[config.mk]
export PLATFORM = ihp-sg13g2
export DESIGN_NAME = tick_period_monitor
export DESIGN_NICKNAME = d
export VERILOG_FILES = /design/src/rtl/tick_period_monitor.sv
export SDC_FILE = /design/constraint.sdc
export NUM_CORES = 1
export LEC_CHECK = 0
export ABC_AREA = 1
export BUFFER_PORTS_ARGS = -buffer_cell sg13g2_buf_2
export CAP_MARGIN = 20
export CORE_ASPECT_RATIO = 0.8
export CORE_UTILIZATION = 30
export DETAILED_ROUTE_END_ITERATION = 8
export GPL_ROUTABILITY_DRIVEN = 1
export GPL_TIMING_DRIVEN = 0
export PLACE_DENSITY_LB_ADDON = 0.15
export SETUP_SLACK_MARGIN = 0.02
export SYNTH_ARGS = -nofsm -noshare
export SYNTH_HDL_FRONTEND = slang
export SYNTH_SLANG_ARGS = --single-unit
[constraint.sdc]
create_clock -name Pixelclock -period 2.1 [get_ports Pixelclock]
set_input_delay 0 -clock Pixelclock [delete_from_list [all_inputs] [get_ports Pixelclock]]
set_output_delay 0 -clock Pixelclock [all_outputs]
set_load 0.02 [all_outputs]
[src/rtl/tick_period_monitor.sv]
`default_nettype none
// ============================================================================
// Module     : tick_period_monitor
// Description: Measures Pixelclock cycles between tick strobes, reports each
//              period and asserts locked after LOCK_COUNT consecutive periods
//              equal to EXPECTED. Define PERIOD_MINMAX_EN to add
//              min_period/max_period tracking.
// Revision   : 1.0  initial release
// ============================================================================
module tick_period_monitor #(
  parameter int unsigned EXPECTED   = 6250,
  parameter int unsigned CNT_W      = 16,
  parameter int unsigned LOCK_COUNT = 4
) (
  input  logic             Pixelclock,
  input  logic             reset,
  input  logic             tick,
  output logic [CNT_W-1:0] period,
  output logic             period_valid,
  output logic             overflow,
  output logic             locked
`ifdef PERIOD_MINMAX_EN
  ,
  output logic [CNT_W-1:0] min_period,
  output logic [CNT_W-1:0] max_period
`endif
);

  localparam logic [0:0]       IDLE      = 1'b0;
  localparam logic [0:0]       MEASURE   = 1'b1;
  localparam logic [CNT_W-1:0] CNT_MAX   = '1;
  localparam logic [CNT_W-1:0] EXP_C     = CNT_W'(EXPECTED);
  localparam logic [CNT_W-1:0] TIMEOUT_C = CNT_W'(EXPECTED + 1);
  localparam logic [3:0]       LOCK_C    = 4'(LOCK_COUNT);

  logic [0:0]       state;
  logic [CNT_W-1:0] cnt;
  logic             sat;
  logic [3:0]       mc;
  logic [3:0]       mc_next;
  logic             match;

  always_comb begin
    match   = (cnt == EXP_C) && !sat;
    mc_next = 4'd0;
    if (match) begin
      mc_next = (mc >= LOCK_C) ? LOCK_C : mc + 4'd1;
    end
  end

  always_ff @(posedge Pixelclock) begin
    if (reset) begin
      state        <= IDLE;
      cnt          <= '0;
      sat          <= 1'b0;
      mc           <= 4'd0;
      period       <= '0;
      period_valid <= 1'b0;
      overflow     <= 1'b0;
      locked       <= 1'b0;
    end else begin
      period_valid <= 1'b0;
      case (state)
        IDLE: begin
          if (tick) begin
            state <= MEASURE;
            cnt   <= CNT_W'(1);
            sat   <= 1'b0;
          end
        end
        default: begin
          if (tick) begin
            period       <= cnt;
            overflow     <= sat;
            period_valid <= 1'b1;
            cnt          <= CNT_W'(1);
            sat          <= 1'b0;
            mc           <= mc_next;
            locked       <= (mc_next == LOCK_C);
          end else begin
            // sat marks the count as clipped as soon as it reaches all-ones
            if (cnt != CNT_MAX) begin
              cnt <= cnt + CNT_W'(1);
            end
            if (cnt >= CNT_MAX - CNT_W'(1)) begin
              sat <= 1'b1;
            end
            if (cnt == TIMEOUT_C) begin
              mc     <= 4'd0;
              locked <= 1'b0;
            end
          end
        end
      endcase
    end
  end

`ifdef PERIOD_MINMAX_EN
  always_ff @(posedge Pixelclock) begin
    if (reset) begin
      min_period <= '1;
      max_period <= '0;
    end else if (state == MEASURE && tick) begin
      if (sat) begin
        max_period <= '1;
      end else begin
        if (cnt < min_period) min_period <= cnt;
        if (cnt > max_period) max_period <= cnt;
      end
    end
  end
`endif

endmodule
`default_nettype wire

[ihp-sg13g2_excerpts/config.mk]
# Some lines of ihp-sg13g2/config.mk
# A value set with ?= is a default, which the design's own settings replace.
export DONT_USE_CELLS += \
sg13g2_lgcp_1 \
sg13g2_sighold \
sg13g2_slgcp_1 \
sg13g2_dfrbp_2
export IO_PLACER_V ?= Metal2
export IO_PLACER_H ?= Metal3
export MIN_ROUTING_LAYER    ?= Metal2
export MAX_ROUTING_LAYER    ?= Metal5
[ihp-sg13g2_excerpts/tech.lef]
# Some lines of ihp-sg13g2/lef/sg13g2_tech.lef
LAYER Metal1
  TYPE ROUTING ;
  DIRECTION HORIZONTAL ;
  PITCH 0.42 ;
  WIDTH 0.16 ;
END Metal1
LAYER Metal2
  TYPE ROUTING ;
  DIRECTION VERTICAL ;
  PITCH 0.48 ;
  WIDTH 0.20 ;
END Metal2
LAYER Metal3
  TYPE ROUTING ;
  DIRECTION HORIZONTAL ;
  PITCH 0.42 ;
  WIDTH 0.20 ;
END Metal3
LAYER Metal4
  TYPE ROUTING ;
  DIRECTION VERTICAL ;
  PITCH 0.48 ;
  WIDTH 0.20 ;
END Metal4
LAYER Metal5
  TYPE ROUTING ;
  DIRECTION HORIZONTAL ;
  PITCH 0.42 ;
  WIDTH 0.20 ;
END Metal5
# Some lines of ihp-sg13g2/lef/sg13g2_stdcell.lef
SITE CoreSite
  CLASS CORE ;
  SIZE 0.48 BY 3.78 ;
END CoreSite
[ihp-sg13g2_excerpts/setRC.tcl]
# Some lines of ihp-sg13g2/setRC.tcl
# Resistance in kohm and capacitance in pF, per um of wire. Final timing uses extracted values instead.
set_layer_rc -layer Metal2 -resistance 2.53519E-03 -capacitance 1.69121E-04
set_layer_rc -layer Metal3 -resistance 1.54329E-03 -capacitance 1.82832E-04
set_layer_rc -layer Metal4 -resistance 6.31424E-04 -capacitance 1.66454E-04
set_layer_rc -layer Metal5 -resistance 6.84051E-04 -capacitance 8.57431E-05
set_wire_rc -signal -resistance 2.07259E-03 -capacitance 1.73072E-04
set_wire_rc -clock -resistance 2.48603E-03 -capacitance 1.44812E-04
[ihp-sg13g2_excerpts/cells.lib]
/* Excerpt of the cell library that the flow read, with its values unchanged. Cells: for some kinds
   of gate, the type with the most total area after synthesis of run 1. Some cells of the worst
   setup path after synthesis of run 1 are included. Delay tables are given for some arcs of that
   path, cut to the rows and columns near its slews and loads. Other cells, attributes and tables
   are omitted. */
/* ihp-sg13g2/lib/sg13g2_stdcell_typ_1p20V_25C.lib */
library (sg13g2_stdcell_typ_1p20V_25C) {
  delay_model : table_lookup;
  capacitive_load_unit (1,pf);
  leakage_power_unit : "1pW";
  time_unit : "1ns";
  voltage_unit : "1V";
  nom_temperature : 25;
  nom_voltage : 1.2;
  operating_conditions (sg13g2_stdcell_typ_1p20V_25C) {
    process : 1;
    temperature : 25;
    voltage : 1.2;
  }
  lu_table_template (TIMING_DELAY_7x7ds1) {
    variable_1 : input_net_transition;
    variable_2 : total_output_net_capacitance;
  }
  cell (sg13g2_a21oi_1) {
    area : 9.072;
    cell_leakage_power : 114.477;
    pin (Y) {
      direction : "output";
      function : "!((A1*A2)+B1)";
    }
    pin (A1) {
      direction : "input";
      capacitance : 0.00301392;
    }
    pin (A2) {
      direction : "input";
      capacitance : 0.00304949;
    }
    pin (B1) {
      direction : "input";
      capacitance : 0.00287829;
    }
  }
  cell (sg13g2_dfrbpq_1) {
    area : 48.9888;
    cell_leakage_power : 510.516;
    pin (Q) {
      direction : "output";
      function : "IQ";
      timing () {
        related_pin : "CLK";
        timing_sense : non_unate;
        timing_type : rising_edge;
        cell_rise (TIMING_DELAY_7x7ds1) {
          index_1 ("0.0186, 0.0966");
          index_2 ("0.001, 0.0234");
          values ( \
            "0.156312, 0.221556", \
            "0.193883, 0.259702" \
          );
        }
      }
    }
    pin (CLK) {
      direction : "input";
      capacitance : 0.00276968;
    }
    pin (D) {
      direction : "input";
      capacitance : 0.00141962;
    }
    pin (RESET_B) {
      direction : "input";
      capacitance : 0.00508666;
    }
    ff (IQ,IQN) {
      clear : "RESET_B'";
      clocked_on : "CLK";
      next_state : "D";
    }
  }
  cell (sg13g2_nand2_1) {
    area : 7.2576;
    cell_leakage_power : 81.2456;
    pin (Y) {
      direction : "output";
      function : "!(A*B)";
    }
    pin (A) {
      direction : "input";
      capacitance : 0.00288593;
    }
    pin (B) {
      direction : "input";
      capacitance : 0.00297812;
    }
  }
  cell (sg13g2_nand2_2) {
    area : 10.8864;
    pin (Y) {
      direction : "output";
      function : "!(A*B)";
      timing () {
        related_pin : "A";
        timing_sense : negative_unate;
        timing_type : combinational;
        cell_rise (TIMING_DELAY_7x7ds1) {
          index_1 ("0.0186, 0.0966, 0.174");
          index_2 ("0.001, 0.0468");
          values ( \
            "0.0204448, 0.0866931", \
            "0.0389719, 0.129352", \
            "0.0479238, 0.162963" \
          );
        }
        cell_fall (TIMING_DELAY_7x7ds1) {
          index_1 ("0.0186, 0.0966, 0.174");
          index_2 ("0.001, 0.0468");
          values ( \
            "0.027759, 0.128487", \
            "0.0486642, 0.169885", \
            "0.0604594, 0.205843" \
          );
        }
      }
    }
    pin (A) {
      direction : "input";
      capacitance : 0.00559162;
    }
    pin (B) {
      direction : "input";
      capacitance : 0.00571313;
    }
  }
  cell (sg13g2_nor2_1) {
    area : 7.2576;
    cell_leakage_power : 82.9235;
    pin (Y) {
      direction : "output";
      function : "!(A+B)";
    }
    pin (A) {
      direction : "input";
      capacitance : 0.00304068;
    }
    pin (B) {
      direction : "input";
      capacitance : 0.00291906;
    }
  }
  cell (sg13g2_nor2b_2) {
    area : 12.7008;
    pin (Y) {
      direction : "output";
      function : "!(A+!B_N)";
      timing () {
        related_pin : "A";
        timing_sense : negative_unate;
        timing_type : combinational;
        cell_fall (TIMING_DELAY_7x7ds1) {
          index_1 ("0.0186, 0.0966");
          index_2 ("0.001, 0.0468, 0.078");
          values ( \
            "0.0200522, 0.0762119, 0.112291", \
            "0.0392955, 0.122412, 0.161426" \
          );
        }
      }
    }
    pin (A) {
      direction : "input";
      capacitance : 0.00567165;
    }
    pin (B_N) {
      direction : "input";
      capacitance : 0.00268047;
    }
  }
  cell (sg13g2_o21ai_1) {
    area : 9.072;
    cell_leakage_power : 126.64;
    pin (Y) {
      direction : "output";
      function : "!((A1+A2)*B1)";
    }
    pin (A1) {
      direction : "input";
      capacitance : 0.00337155;
    }
    pin (A2) {
      direction : "input";
      capacitance : 0.0033406;
    }
    pin (B1) {
      direction : "input";
      capacitance : 0.00320963;
    }
  }
}
# After elaboration in Yosys (flattened, before gate mapping)
# Index checks and enable logic that the tools add are counted.
[classes]
muxes = 16
eq_ne = 4
magnitude_cmp = 2
shifts = 0
div_mod_pow = 0
n_mul = 0
n_bitwise = 1
n_addsub = 2
reduce_logical = 11
[ops]
columns = ["cell", "count"]
rows = [
  ["$mux 16", 4],
  ["$eq 16x13->1 const B", 2],
  ["$add 16x1->16 const B", 1],
  ["$ge 16x16->1 const B", 1],
  ["$mux 4", 4],
  ["$ne 16x16->1 const B", 1],
  ["$mux 1", 8],
  ["$reduce_and 2->1", 4],
  ["$reduce_bool 2->1", 4],
  ["$add 4x1->4 const B", 1],
  ["$eq 4x3->1 const B", 1],
  ["$ge 4x3->1 const B", 1],
  ["$reduce_or 2->1", 1],
  ["$logic_and 1x1->1", 1],
  ["$logic_not 1->1", 1],
  ["$not 1->1", 1],
]
[word_totals]
latch_bits = 0
wordCells = 44
memories = 0
mem_bits_ro = 0
regBits = 41
ramBits = 0

# Logic depth before layout (Yosys ltp)
# Gate-level depths: netlist of run 1.
[depth]
depth_word = 5
mapped_depth = 10

# Least setup slack after synthesis of run 1
# No wires, ideal clock.
[synth_timing]
kind = "reg2reg"
start = "register cnt[1]"
end = "register cnt[14]"
required_ns = 1.980
path_stages_with_launch = 11
slack_ns = 1.143
arrival_time_ns = 0.838
synth_period_minus_slack_ns = 0.957
cell_sequence = "dfrbpq_1 > nand2_2 > nor2_2 > nand2_2 > nor2_2 > nand2_2 > nand2_2 > nor2b_2 > nand2b_2 > nand2_2 > nor2_1"
[synth_between]
elab_chain_cells = 4
[synth_lines]
columns = ["item", "line", "text"]
rows = [
  ["start: declaration", "37", "logic [CNT_W-1:0] cnt;"],
  ["start signal: assignment", "83", "cnt <= cnt + CNT_W'(1);"],
  ["$add 16x1->16", "83", ""],
  ["$mux 16", "82", "if (cnt != CNT_MAX) begin"],
  ["$mux 16", "72", "if (tick) begin"],
  ["$mux 16", "63", "case (state)"],
]
# Parallel ways exist; a longest one is shown, timed or not. The select of a mux whose other input is x is not followed.
# A chain may end at the register's enable or synchronous reset.

# Final worst setup path of run 1
[layout_timing]
start = "register state"
end = "register period[15]"
[layout_between]
elab_chain_cells = 1
[layout_lines]
columns = ["item", "line", "text"]
rows = [
  ["start: declaration", "36", "logic [0:0] state;"],
  ["start signal: assignment", "53", "state <= IDLE;"],
  ["start signal: assignment", "66", "state <= MEASURE;"],
  ["$reduce_and 2->1 (no line)", "--", ""],
  ["end signal: assignment", "73", "period <= cnt;"],
  ["end: declaration", "18", "output logic [CNT_W-1:0] period,"],
]
# Every way passes these cells.

# Use of the excerpt's cells after synthesis of run 1
[synth_cells_by_type]
columns = ["cell_type", "count", "total_area_um2"]
rows = [
  ["dfrbpq_1", 39, 1910.6],
  ["a21oi_1", 28, 254.0],
  ["nor2_1", 34, 246.8],
  ["o21ai_1", 23, 208.7],
  ["nand2_1", 19, 137.9],
  ["nand2_2", 9, 98.0],
  ["nor2b_2", 1, 12.7],
  ["other types (12)", 73, 587.9],
  ["all cells", 226, 3456.4],
]

# Slew, load and delay along the worst setup path after synthesis of run 1
# No wires, ideal clock.
[synth_path_start]
kind = "reg2reg"
launch_clk_at_ns = 0.0000
[synth_arcs]
columns = ["cell_type", "arc", "edge_in_out", "input_slew_ns", "fanout", "load_cap_pF", "arc_delay_ns"]
rows = [
  ["dfrbpq_1", "CLK -> Q", "rise -> rise", 0.0000, 4, 0.0150, 0.1880],
  ["nand2_2", "B -> Y", "rise -> fall", 0.0708, 4, 0.0150, 0.0826],
  ["nor2_2", "A -> Y", "fall -> rise", 0.0623, 4, 0.0174, 0.1043],
  ["nand2_2", "A -> Y", "rise -> fall", 0.0922, 3, 0.0114, 0.0747],
  ["nor2_2", "B -> Y", "fall -> rise", 0.0579, 2, 0.0087, 0.0671],
  ["nand2_2", "A -> Y", "rise -> fall", 0.0600, 2, 0.0083, 0.0567],
  ["nand2_2", "A -> Y", "fall -> rise", 0.0448, 10, 0.0338, 0.0799],
  ["nor2b_2", "A -> Y", "rise -> fall", 0.0859, 4, 0.0144, 0.0600],
  ["nand2b_2", "B -> Y", "fall -> rise", 0.0423, 2, 0.0087, 0.0382],
  ["nand2_2", "A -> Y", "rise -> fall", 0.0362, 1, 0.0031, 0.0372],
  ["nor2_1", "A -> Y", "fall -> rise", 0.0341, 1, 0.0014, 0.0491],
]
[synth_path_end]
arrival_time_ns = 0.8377
required_ns = 1.9802
slack_ns = 1.1426

==> metrics.cfg, run 1 <==
[critical_path]
cpMaxStageDelayCell = dfrbpq_1
r2r_cells = 8
crit_path_frequent_cell = buf_1
end_kind = flip-flop
reg2reg_to = period[15]$_SDFFE_PP0P_
crit_path_start_kind = flip-flop
ff2ff_setup_slack_ns = 0.71
criticalPathCategory = reg2reg
path_max_fanout = 8
critPathMaxStageDelay_ns = 0.22
crit_chain = nand2_2 > buf_1 > inv_2 > buf_1 > buf_1 > buf_1 > o21ai_1 > a21oi_1
cp.arrival_ns = 1.49
crit_family = buffers and inverters
cp.required_ns = 2.21
crit_buf_inv = 5
reg2reg_from = state$_SDFF_PP0_

[finish]
design_area_sq_um = 4126
syn2layout_area_growth_pct = 19.37
nNetsFinal = 307
fin_util_pct = 36.53
nFillCells = 759
final_cells = 303
drive_gt1_share_pct = 15.84
antenna_cells = 0
final_cell_mix = 39 x dfrbpq_1, 39 x tiehi, 34 x nor2_1

[clock_tree]
cts-htree-levels = 3
root_buffer = buf_4
cts_setup_buffers = 0
tritoncts = done
clock-sinks = 39
cts.repair.resized = 0
cts_buffers = 9
cts.clk_slew.worst_paths_ns = 0.05
insertion_delay_ns = 0.23
clk_path_buf_depth = 2

[routing]
antenna_left = 0
wire_per_inst_microns = 21.69
wl_microns = 6571
post_drt_via_cell_ratio = 5.380
first_pass_iters = 4
drt-initial-drc-count = 69
drcViolationCount = 0
vias = 1630

[worst_hold_path]
hold_depth = 4
holdCritStartpoint = tick
holdPathEnd = sat$_SDFFE_PP0P_
hold_path.class = in2reg

[yosys]
synth_comb_area_leader = simple AND/OR/NAND/NOR gates
yosysWarnings = 1
postSynthAreaPerCell_sq_um = 15.29
synth_compound_area_share_pct = 13.39
ys_ff_latch = 39
synth_simple_gate_area_share_pct = 25.93
synth_cell_types = 19
ys_seq_area_share_pct = 55.28
synthMuxAreaShare_pct = 0
synthesis.area_sq_um = 3456
syn_inst = 226
synth_xor_xnor_area_share_pct = 0

[sta]
period_needed_ns = 1.385
tns_ns = 0
fanout_violations = 0
period_share_pct = 65.98
fin_skew_ns = 0.005774
hold_viol = 0
max_freq_ghz = 0.7218
hold_slack_ns = 0.06964
tightest_slew_ns = 0.2384
setup_slack_ns = 0.7145
slew_headroom_pct = 90.49
setup_viol = 0
rsz0062_at_grt = false
drv_slew = 0

[floorplan]
start_util_pct = 30.60
num_io_pins = 22
core_area_sq_um = 11290
die_x_microns = 155.0
die_height_microns = 131.0
tap_cells = 0
rows = 25
die-area_sq_um = 20310

[place]
hpwlAfterDp_microns = 5131
place_inst = 292
placed_cell_area_sq_um = 3974
gp_congestion = 0.4355
post-place-ws_ns = 0.6983
portBuffers = 21

[global_routing]
antenna_found_initial = 0
grt_pass1_wl_microns = 10500
first_global_vias = 1692
grt_overflow_total = 0
grt_use_total_pct = 4.638
grt_max_degree = 9

[pwr]
p_int_mw = 1.216
cellPowerDensity_nw_per_um2 = 352.6
vdd_drop_max_v = 0.003656
p_switching_mw = 0.2385
switching_share_pct = 16.39
p_total_mw = 1.455
combPwrFrac_pct = 5.9
seqPwrFrac_pct = 71.5
leakagePower_nw = 454.8
p_clk_share_pct = 22.7

[outcome]
outcome = complete, no violations

[job]
drv_cap = 0

-- sequential cells by signal, indices dropped and copies added (netlist names) --
signal	cells
sat	1
mc	2
state	1
cnt	16
period	16
period_valid	1
overflow	1
locked	1
-- tightest hold or removal path, cell delays in order --
cell and delay (ns):
buf_2 0.11, inv_1 0.05, a21oi_1 0.07, nor3_1 0.03
-- final cells by class --
| cell class | instances | area, sq um | share of cell area [%] |
|---|---|---|---|
| repair buffers | 29 | 257.6 | 6.245 |
| multi-input cells | 155 | 1359 | 32.94 |
| tie cells | 39 | 283.0 | 6.860 |
| clock inverters | 1 | 5.443 | 0.1319 |
| plain buffers | 4 | 29.03 | 0.7036 |
| inverters | 27 | 150.6 | 3.650 |
| flip-flops and latches | 39 | 1911 | 46.31 |
| clock buffers | 9 | 130.6 | 3.166 |
-- per-layer routing --
metal   wire, microns  vias to the layer above  track usage (%)
Metal3           3066                       25            7.800
Metal1              -                      896                -
Metal2           3365                      709            11.09
Metal5              0                        -                0
Metal4            139                        0                0
-- timing repair --
item                                   in CTS  in global routing
endpoints found under the hold margin       4                  0
hold buffers                                1                  0
setup endpoints to repair                   0                  0
-- how the worst max path moves through the flow --
stage                             start                 endpoint  slack [ns]  cells past startpoint
floorplan           cnt[1]$_SDFFE_PP0P_     cnt[14]$_SDFFE_PP0P_        1.14                     10
global placement    cnt[6]$_SDFFE_PP0P_     cnt[11]$_SDFFE_PP0P_        0.94                      8
detailed placement     state$_SDFF_PP0_  period[15]$_SDFFE_PP0P_        0.70                      8
CTS                    state$_SDFF_PP0_  period[15]$_SDFFE_PP0P_        0.68                      8
global route           state$_SDFF_PP0_  period[15]$_SDFFE_PP0P_        0.56                      8
finish                 state$_SDFF_PP0_  period[15]$_SDFFE_PP0P_        0.71                      8
-- power groups by stage --
stage          sequential [mW]  clock (mW)  combinational (mW)
2_1_floorplan             1.06           0              0.0399
3_3_place_gp              1.05           0              0.0811
3_5_place_dp              1.05           0              0.0845
4_1_cts                   1.04       0.345              0.0860
5_1_grt                   1.04       0.375              0.0961
6_report                  1.04       0.330              0.0851
-- synthesized netlist by cell type (all sizes together) --
cell / n / area share (%)
a21oi: 28 / 7.3
dfrbpq: 39 / 55
nor4: 2 / 0.63
nand4: 6 / 1.9
o21ai: 23 / 6.0
nor3: 15 / 3.9
nor2b: 3 / 0.89
tiehi: 1 / 0.21
inv: 27 / 4.4
buf: 4 / 0.84
nor2: 39 / 8.7
nand3: 7 / 1.8
nand2: 28 / 6.8
nand2b: 4 / 1.2
-- cells by family after synthesis --
kind of cell	after synthesis
AOI/OAI and AO/OA	51
other	1
and+or+nand+nor	104
buffers and inverters	31
DFF	39
(Power assumes the default switching activity.)
==> run 2, diff against run 1 <==
==> constraint.sdc (replaced) <==
create_clock -name Pixelclock -period 1.4 [get_ports Pixelclock]
set_input_delay 0 -clock Pixelclock [delete_from_list [all_inputs] [get_ports Pixelclock]]
set_output_delay 0 -clock Pixelclock [all_outputs]
set_load 0.02 [all_outputs]
==> metrics.cfg, run 2 (synthesized netlist as in run 1, its figures left out) <==
[outcome]
outcome = complete, no violations  ; unchanged

[floorplan]
tap_cells = 0  ; unchanged
core_area_sq_um = 11290  ; unchanged
die-area_sq_um = 20310  ; unchanged
die_height_microns = 131.0  ; unchanged
start_util_pct = 30.60  ; unchanged
num_io_pins = 22  ; unchanged
rows = 25  ; unchanged
die_x_microns = 155.0  ; unchanged

[global_routing]
grt_overflow_total = 0  ; unchanged
first_global_vias = 1688  ; was 1692
antenna_found_initial = 0  ; unchanged
grt_pass1_wl_microns = 10510  ; was 10500 microns
grt_use_total_pct = 4.643  ; was 4.638%
grt_max_degree = 9  ; unchanged

[critical_path]
r2r_cells = 11  ; was 8
critPathMaxStageDelay_ns = 0.22  ; about the same
reg2reg_from = cnt[1]$_SDFFE_PP0P_  ; was state$_SDFF_PP0_
end_kind = flip-flop  ; unchanged
startpoint = cnt[1]$_SDFFE_PP0P_  ; was state$_SDFF_PP0_
path_max_fanout = 8  ; unchanged
crit_family = simple AND/OR/NAND/NOR gates  ; was buffers and inverters
cp.depth = 11  ; was 8
crit_path_frequent_cell = nand2_2  ; was buf_1
cp.required_ns = 1.51  ; was 2.21 ns
ff2ff_setup_slack_ns = 0.18  ; was 0.71 ns
cpMaxStageDelayCell = dfrbpq_1  ; unchanged
criticalPathCategory = reg2reg  ; unchanged
crit_path_start_kind = flip-flop  ; unchanged
crit_buf_inv = 1  ; was 5
cp.arrival_ns = 1.32  ; was 1.49 ns
crit_chain = nand2_2 > nor2_2 > nand2_2 > nor2_2 > nand2_2 > nand2_2 > buf_2 > nor2b_2 > nand2b_2 > nand2_2 > nor2_1  ; was nand2_2 > buf_1 > inv_2 > buf_1 > buf_1 > buf_1 > o21ai_1 > a21oi_1

[sta]
max_freq_ghz = 0.8226  ; was 0.7218 GHz
setup_viol = 0  ; unchanged
period_needed_ns = 1.216  ; was 1.385 ns
tns_ns = 0  ; unchanged
drv_slew = 0  ; unchanged
setup_slack_ns = 0.1843  ; was 0.7145 ns
rsz0062_at_grt = false  ; unchanged
fanout_violations = 0  ; unchanged
fin_skew_ns = 0.005970  ; was 0.005774 ns
slew_headroom_pct = 90.91  ; was 90.49%
hold_viol = 0  ; unchanged
period_share_pct = 86.83  ; was 65.98%
tightest_slew_ns = 0.2279  ; was 0.2384 ns

[worst_hold_path]
hold_depth = 4  ; unchanged
hold_path.class = in2reg  ; unchanged
holdCritStartpoint = tick  ; unchanged

[routing]
wire_per_inst_microns = 21.64  ; was 21.69 microns
metal4_length_microns = 220  ; was 139 microns
post_drt_via_cell_ratio = 5.416  ; was 5.380
vias = 1641  ; was 1630
drcViolationCount = 0  ; unchanged
antenna_left = 0  ; unchanged
wl_metal3_microns = 3073  ; was 3066 microns
wl_microns = 6556  ; was 6571 microns
wl_metal2_microns = 3261  ; was 3365 microns
first_pass_iters = 4  ; unchanged
drt-initial-drc-count = 88  ; was 69

[clock_tree]
cts_buffers = 9  ; unchanged
cts.clk_slew.worst_paths_ns = 0.04  ; was 0.05 ns
cts-htree-levels = 3  ; unchanged
tritoncts = done  ; unchanged
root_buffer = buf_4  ; unchanged
clock-sinks = 39  ; unchanged
insertion_delay_ns = 0.23  ; about the same
clk_path_buf_depth = 2  ; unchanged

[pwr]
p_total_mw = 2.183  ; was 1.455 mW
p_switching_mw = 0.3571  ; was 0.2385 mW
leakagePower_nw = 453.9  ; was 454.8 nW
seqPwrFrac_pct = 71.4  ; was 71.5%
switching_share_pct = 16.36  ; was 16.39%
p_int_mw = 1.825  ; was 1.216 mW
cellPowerDensity_nw_per_um2 = 528.1  ; was 352.6 nW/um^2
combPwrFrac_pct = 5.9  ; about the same
vdd_drop_max_v = 0.005484  ; was 0.003656 V
p_clk_share_pct = 22.7  ; about the same

[place]
post-place-ws_ns = -0.001742  ; was 0.6983 ns
hpwlAfterDp_microns = 5131  ; unchanged
gp_congestion = 0.4355  ; unchanged
portBuffers = 21  ; unchanged

[finish]
nNetsFinal = 307  ; unchanged
syn2layout_area_growth_pct = 19.58  ; was 19.37%
final_cell_mix = 39 x dfrbpq_1, 39 x tiehi, 34 x nor2_1  ; unchanged
reg_top3 = cnt x16, period x16, mc x2  ; unchanged
drive_gt1_share_pct = 17.16  ; was 15.84%
antenna_cells = 0  ; unchanged
nFillCells = 761  ; was 759

[job]
drv_cap = 0  ; unchanged

==> run 2: cell types whose count changed in the layout (fill, tap and decap cells not counted) <==
cell   delta
buf_1     -4
buf_2     +4
==> run 2: layer usage <==
metal | part of all wire, % | track usage (%) | up-vias
Metal3 | 47 | 7.765 | 29
Metal5 | 0 | 0 | -
Metal4 | 3.4 | 0 | 0
Metal2 | 50 | 11.16 | 717
Metal1 | - | - | 895
==> run 2: final timing paths <==
path	endpoint
min	sat$_SDFFE_PP0P_
max reg2reg	cnt[14]$_SDFFE_PP0P_
min reg2reg	overflow$_SDFFE_PP0P_
max	cnt[14]$_SDFFE_PP0P_
==> run 2: worst reg2reg max path: stages, from the launching register on <==
cell	delay, ns
dfrbpq_1	0.22
nand2_2	0.11
nor2_2	0.12
nand2_2	0.09
nor2_2	0.08
nand2_2	0.07
nand2_2	0.05
buf_2	0.13
nor2b_2	0.08
nand2b_2	0.05
nand2_2	0.04
nor2_1	0.06
==> run 2: through the flow <==
stage          instance area (sq um)  instances  utilization (%)  hold slack [ns]
2_1_floorplan                   3732        264                -          0.05272
3_3_place_gp                    3923        285            34.73           0.1896
3_5_place_dp                    3974        292            35.18           0.1941
4_1_cts                         4128        303            36.55          0.05960
5_1_grt                         4133        303            36.59          0.08618
6_report                        4133        303            36.59          0.06802
==> run 2: power groups by stage <==
stage | clock network, mW | registers (mW) | logic [mW]
finish | 0.495 | 1.56 | 0.129
global route | 0.562 | 1.56 | 0.146
CTS | 0.518 | 1.56 | 0.129
detailed placement | 0 | 1.58 | 0.127
global placement | 0 | 1.58 | 0.122
floorplan | 0 | 1.59 | 0.0599
==> run 2: layout make-up <==
type	instances	area, sq um	area share, %
clock inverters	1	5.443	0.1317
plain buffers	4	29.03	0.7024
flip-flops and latches	39	1911	46.22
tie cells	39	283.0	6.848
multi-input cells	155	1359	32.88
clock buffers	9	130.6	3.161
inverters	27	150.6	3.644
repair buffers	29	264.9	6.409
==> run 2: timing repair <==
item / CTS / global route
hold buffers: 1 / 0
setup buffers: 0 / 0
endpoints found under the setup margin: 4 / 9
resized for setup: 1 / 3
hold endpoints to repair: 4 / 0
==> run 3, diff against run 2 <==
--- a/config.mk
+++ b/config.mk
@@ -14,6 +14,7 @@
 export GPL_ROUTABILITY_DRIVEN = 1
 export GPL_TIMING_DRIVEN = 0
 export PLACE_DENSITY_LB_ADDON = 0.15
+export REMOVE_ABC_BUFFERS = 1
 export SETUP_SLACK_MARGIN = 0.02
 export SYNTH_ARGS = -nofsm -noshare
 export SYNTH_HDL_FRONTEND = slang
==> constraint.sdc (replaced) <==
create_clock -name Pixelclock -period 1.4 [get_ports Pixelclock]
set_input_delay 0 -clock Pixelclock [delete_from_list [all_inputs] [get_ports Pixelclock]]
set_output_delay 0 -clock Pixelclock [all_outputs]
set_load 0.01 [all_outputs]
==> metrics.cfg, run 3 (synthesized netlist as in run 1, its figures left out) <==
[routing]
first_pass_iters = 4  ; unchanged
post_drt_via_cell_ratio = 5.370  ; was 5.416
drt-initial-drc-count = 78  ; was 88
wl_metal2_microns = 3003  ; was 3261 microns
vias = 1627  ; was 1641
wire_per_inst_microns = 20.50  ; was 21.64 microns
wl_metal3_microns = 3152  ; was 3073 microns
antenna_left = 0  ; unchanged
drcViolationCount = 0  ; unchanged
metal4_length_microns = 54  ; was 220 microns
wl_microns = 6210  ; was 6556 microns

[floorplan]
rows = 25  ; unchanged
core_area_sq_um = 11290  ; unchanged
start_util_pct = 30.60  ; unchanged
die_x_microns = 155.0  ; unchanged
num_io_pins = 22  ; unchanged
tap_cells = 0  ; unchanged
die-area_sq_um = 20310  ; unchanged
die_height_microns = 131.0  ; unchanged

[finish]
area.sequential_sq_um = 1911  ; unchanged
multi_input_area_sq_um = 1359  ; unchanged
syn2layout_area_growth_pct = 19.47  ; was 19.58%
reg_top3 = cnt x16, period x16, mc x2  ; unchanged
nFillCells = 746  ; was 761
final_cell_mix = 39 x dfrbpq_1, 39 x tiehi, 34 x nor2_1  ; unchanged
final_cells = 303  ; unchanged
antenna_cells = 0  ; unchanged
drive_gt1_share_pct = 16.50  ; was 17.16%
fin_util_pct = 36.56  ; was 36.59%
nNetsFinal = 307  ; unchanged

[pwr]
cellPowerDensity_nw_per_um2 = 524.0  ; was 528.1 nW/um^2
vdd_drop_max_v = 0.005482  ; was 0.005484 V
leakagePower_nw = 456.9  ; was 453.9 nW

[clock_tree]
cts-htree-levels = 3  ; unchanged
root_buffer = buf_4  ; unchanged
clock-sinks = 39  ; unchanged
tritoncts = done  ; unchanged
clk_path_buf_depth = 2  ; unchanged
cts_buffers = 9  ; unchanged
insertion_delay_ns = 0.23  ; about the same
cts.clk_slew.worst_paths_ns = 0.04  ; about the same
cts_setup_buffers = 0  ; unchanged

[sta]
period_share_pct = 89.65  ; was 86.83%
slew_headroom_pct = 89.66  ; was 90.91%
drv_slew = 0  ; unchanged
tns_ns = 0  ; unchanged
max_freq_ghz = 0.7967  ; was 0.8226 GHz
hold_viol = 0  ; unchanged
fanout_violations = 0  ; unchanged
hold_slack_ns = 0.01641  ; was 0.06802 ns
rsz0062_at_grt = false  ; unchanged
setup_slack_ns = 0.1448  ; was 0.1843 ns
tightest_slew_ns = 0.2592  ; was 0.2279 ns
period_needed_ns = 1.255  ; was 1.216 ns
fin_skew_ns = 0.004375  ; was 0.005970 ns
setup_viol = 0  ; unchanged

[global_routing]
grt_pass1_wl_microns = 9979  ; was 10510 microns
grt_use_total_pct = 4.428  ; was 4.643%
grt_overflow_total = 0  ; unchanged
grt_max_degree = 9  ; unchanged
first_global_vias = 1679  ; was 1688
antenna_found_initial = 0  ; unchanged

[critical_path]
r2r_cells = 8  ; was 11
criticalPathCategory = reg2reg  ; unchanged
end_kind = flip-flop  ; unchanged
cp.required_ns = 1.50  ; was 1.51 ns
path_max_fanout = 8  ; unchanged
cp.arrival_ns = 1.36  ; was 1.32 ns
crit_path_start_kind = flip-flop  ; unchanged

[place]
place_inst = 292  ; unchanged
portBuffers = 21  ; unchanged
post-place-ws_ns = 0.05099  ; was -0.001742 ns
gp_congestion = 0.4533  ; was 0.4355
hpwlAfterDp_microns = 4905  ; was 5131 microns

[worst_hold_path]
hold_depth = 3  ; was 4
hold_path.class = in2reg  ; unchanged

[outcome]
outcome = complete, no violations  ; unchanged

[job]
drv_cap = 0  ; unchanged

## run 3: changes by cell type in the layout (fill, tap and decap cells not counted)
cell | before | now
buf_2 | 25 | 23
buf_1 | 7 | 9
## run 3: repair_timing
action	in CTS	in global routing
resized for setup	0	2
hold buffers	1	0
endpoints found under the setup margin	0	8
endpoints found under the hold margin	4	0
## run 3: layout make-up
class	count	share of cell area (%)
clock buffer	9	3.163
clock inverter	1	0.1318
inverter	27	3.647
multi-input combinational	155	32.91
sequential	39	46.27
tie	39	6.854
timing repair buffer	33	7.030
## run 3: worst paths after layout
kind / startpoint / end / slack, ns
worst min-delay path: tick / period[9]$_SDFFE_PP0P_ / 0.02
worst max register to register: state$_SDFF_PP0_ / period[10]$_SDFFE_PP0P_ / 0.14
worst min register to register: period[6]$_SDFFE_PP0P_ / period[6]$_SDFFE_PP0P_ / 0.29
worst max-delay path: state$_SDFF_PP0_ / period[10]$_SDFFE_PP0P_ / 0.14
## run 3: where the power goes
group	total, mW	switching (mW)	internal [mW]
Sequential	1.56	0.0126	1.55
Combinational	0.116	0.0760	0.0403
Clock	0.488	0.250	0.237
## run 3: metrics by stage
stage	total power [mW]	instance area, sq um
global placement	1.686	3894
finish	2.164	4130
detailed placement	1.693	3974
global route	2.252	4130
floorplan	1.639	3703
CTS	2.191	4126
## run 3: metal layers
| layer | GRT usage [%] | part of all wire, % | vias up |
|---|---|---|---|
| Metal2 | 9.532 | 48 | 717 |
| Metal5 | 0 | 0 | - |
| Metal3 | 8.267 | 51 | 12 |
| Metal1 | - | - | 898 |
| Metal4 | 0 | 0.87 | 0 |
## run 3: critical path: stages, from the launching register on
cell and delay [ns]:
dfrbpq_1 0.23, nand2_2 0.09, buf_1 0.16, inv_2 0.04, buf_1 0.11, buf_2 0.16, buf_1 0.18, o21ai_1 0.08
a21oi_1 0.08
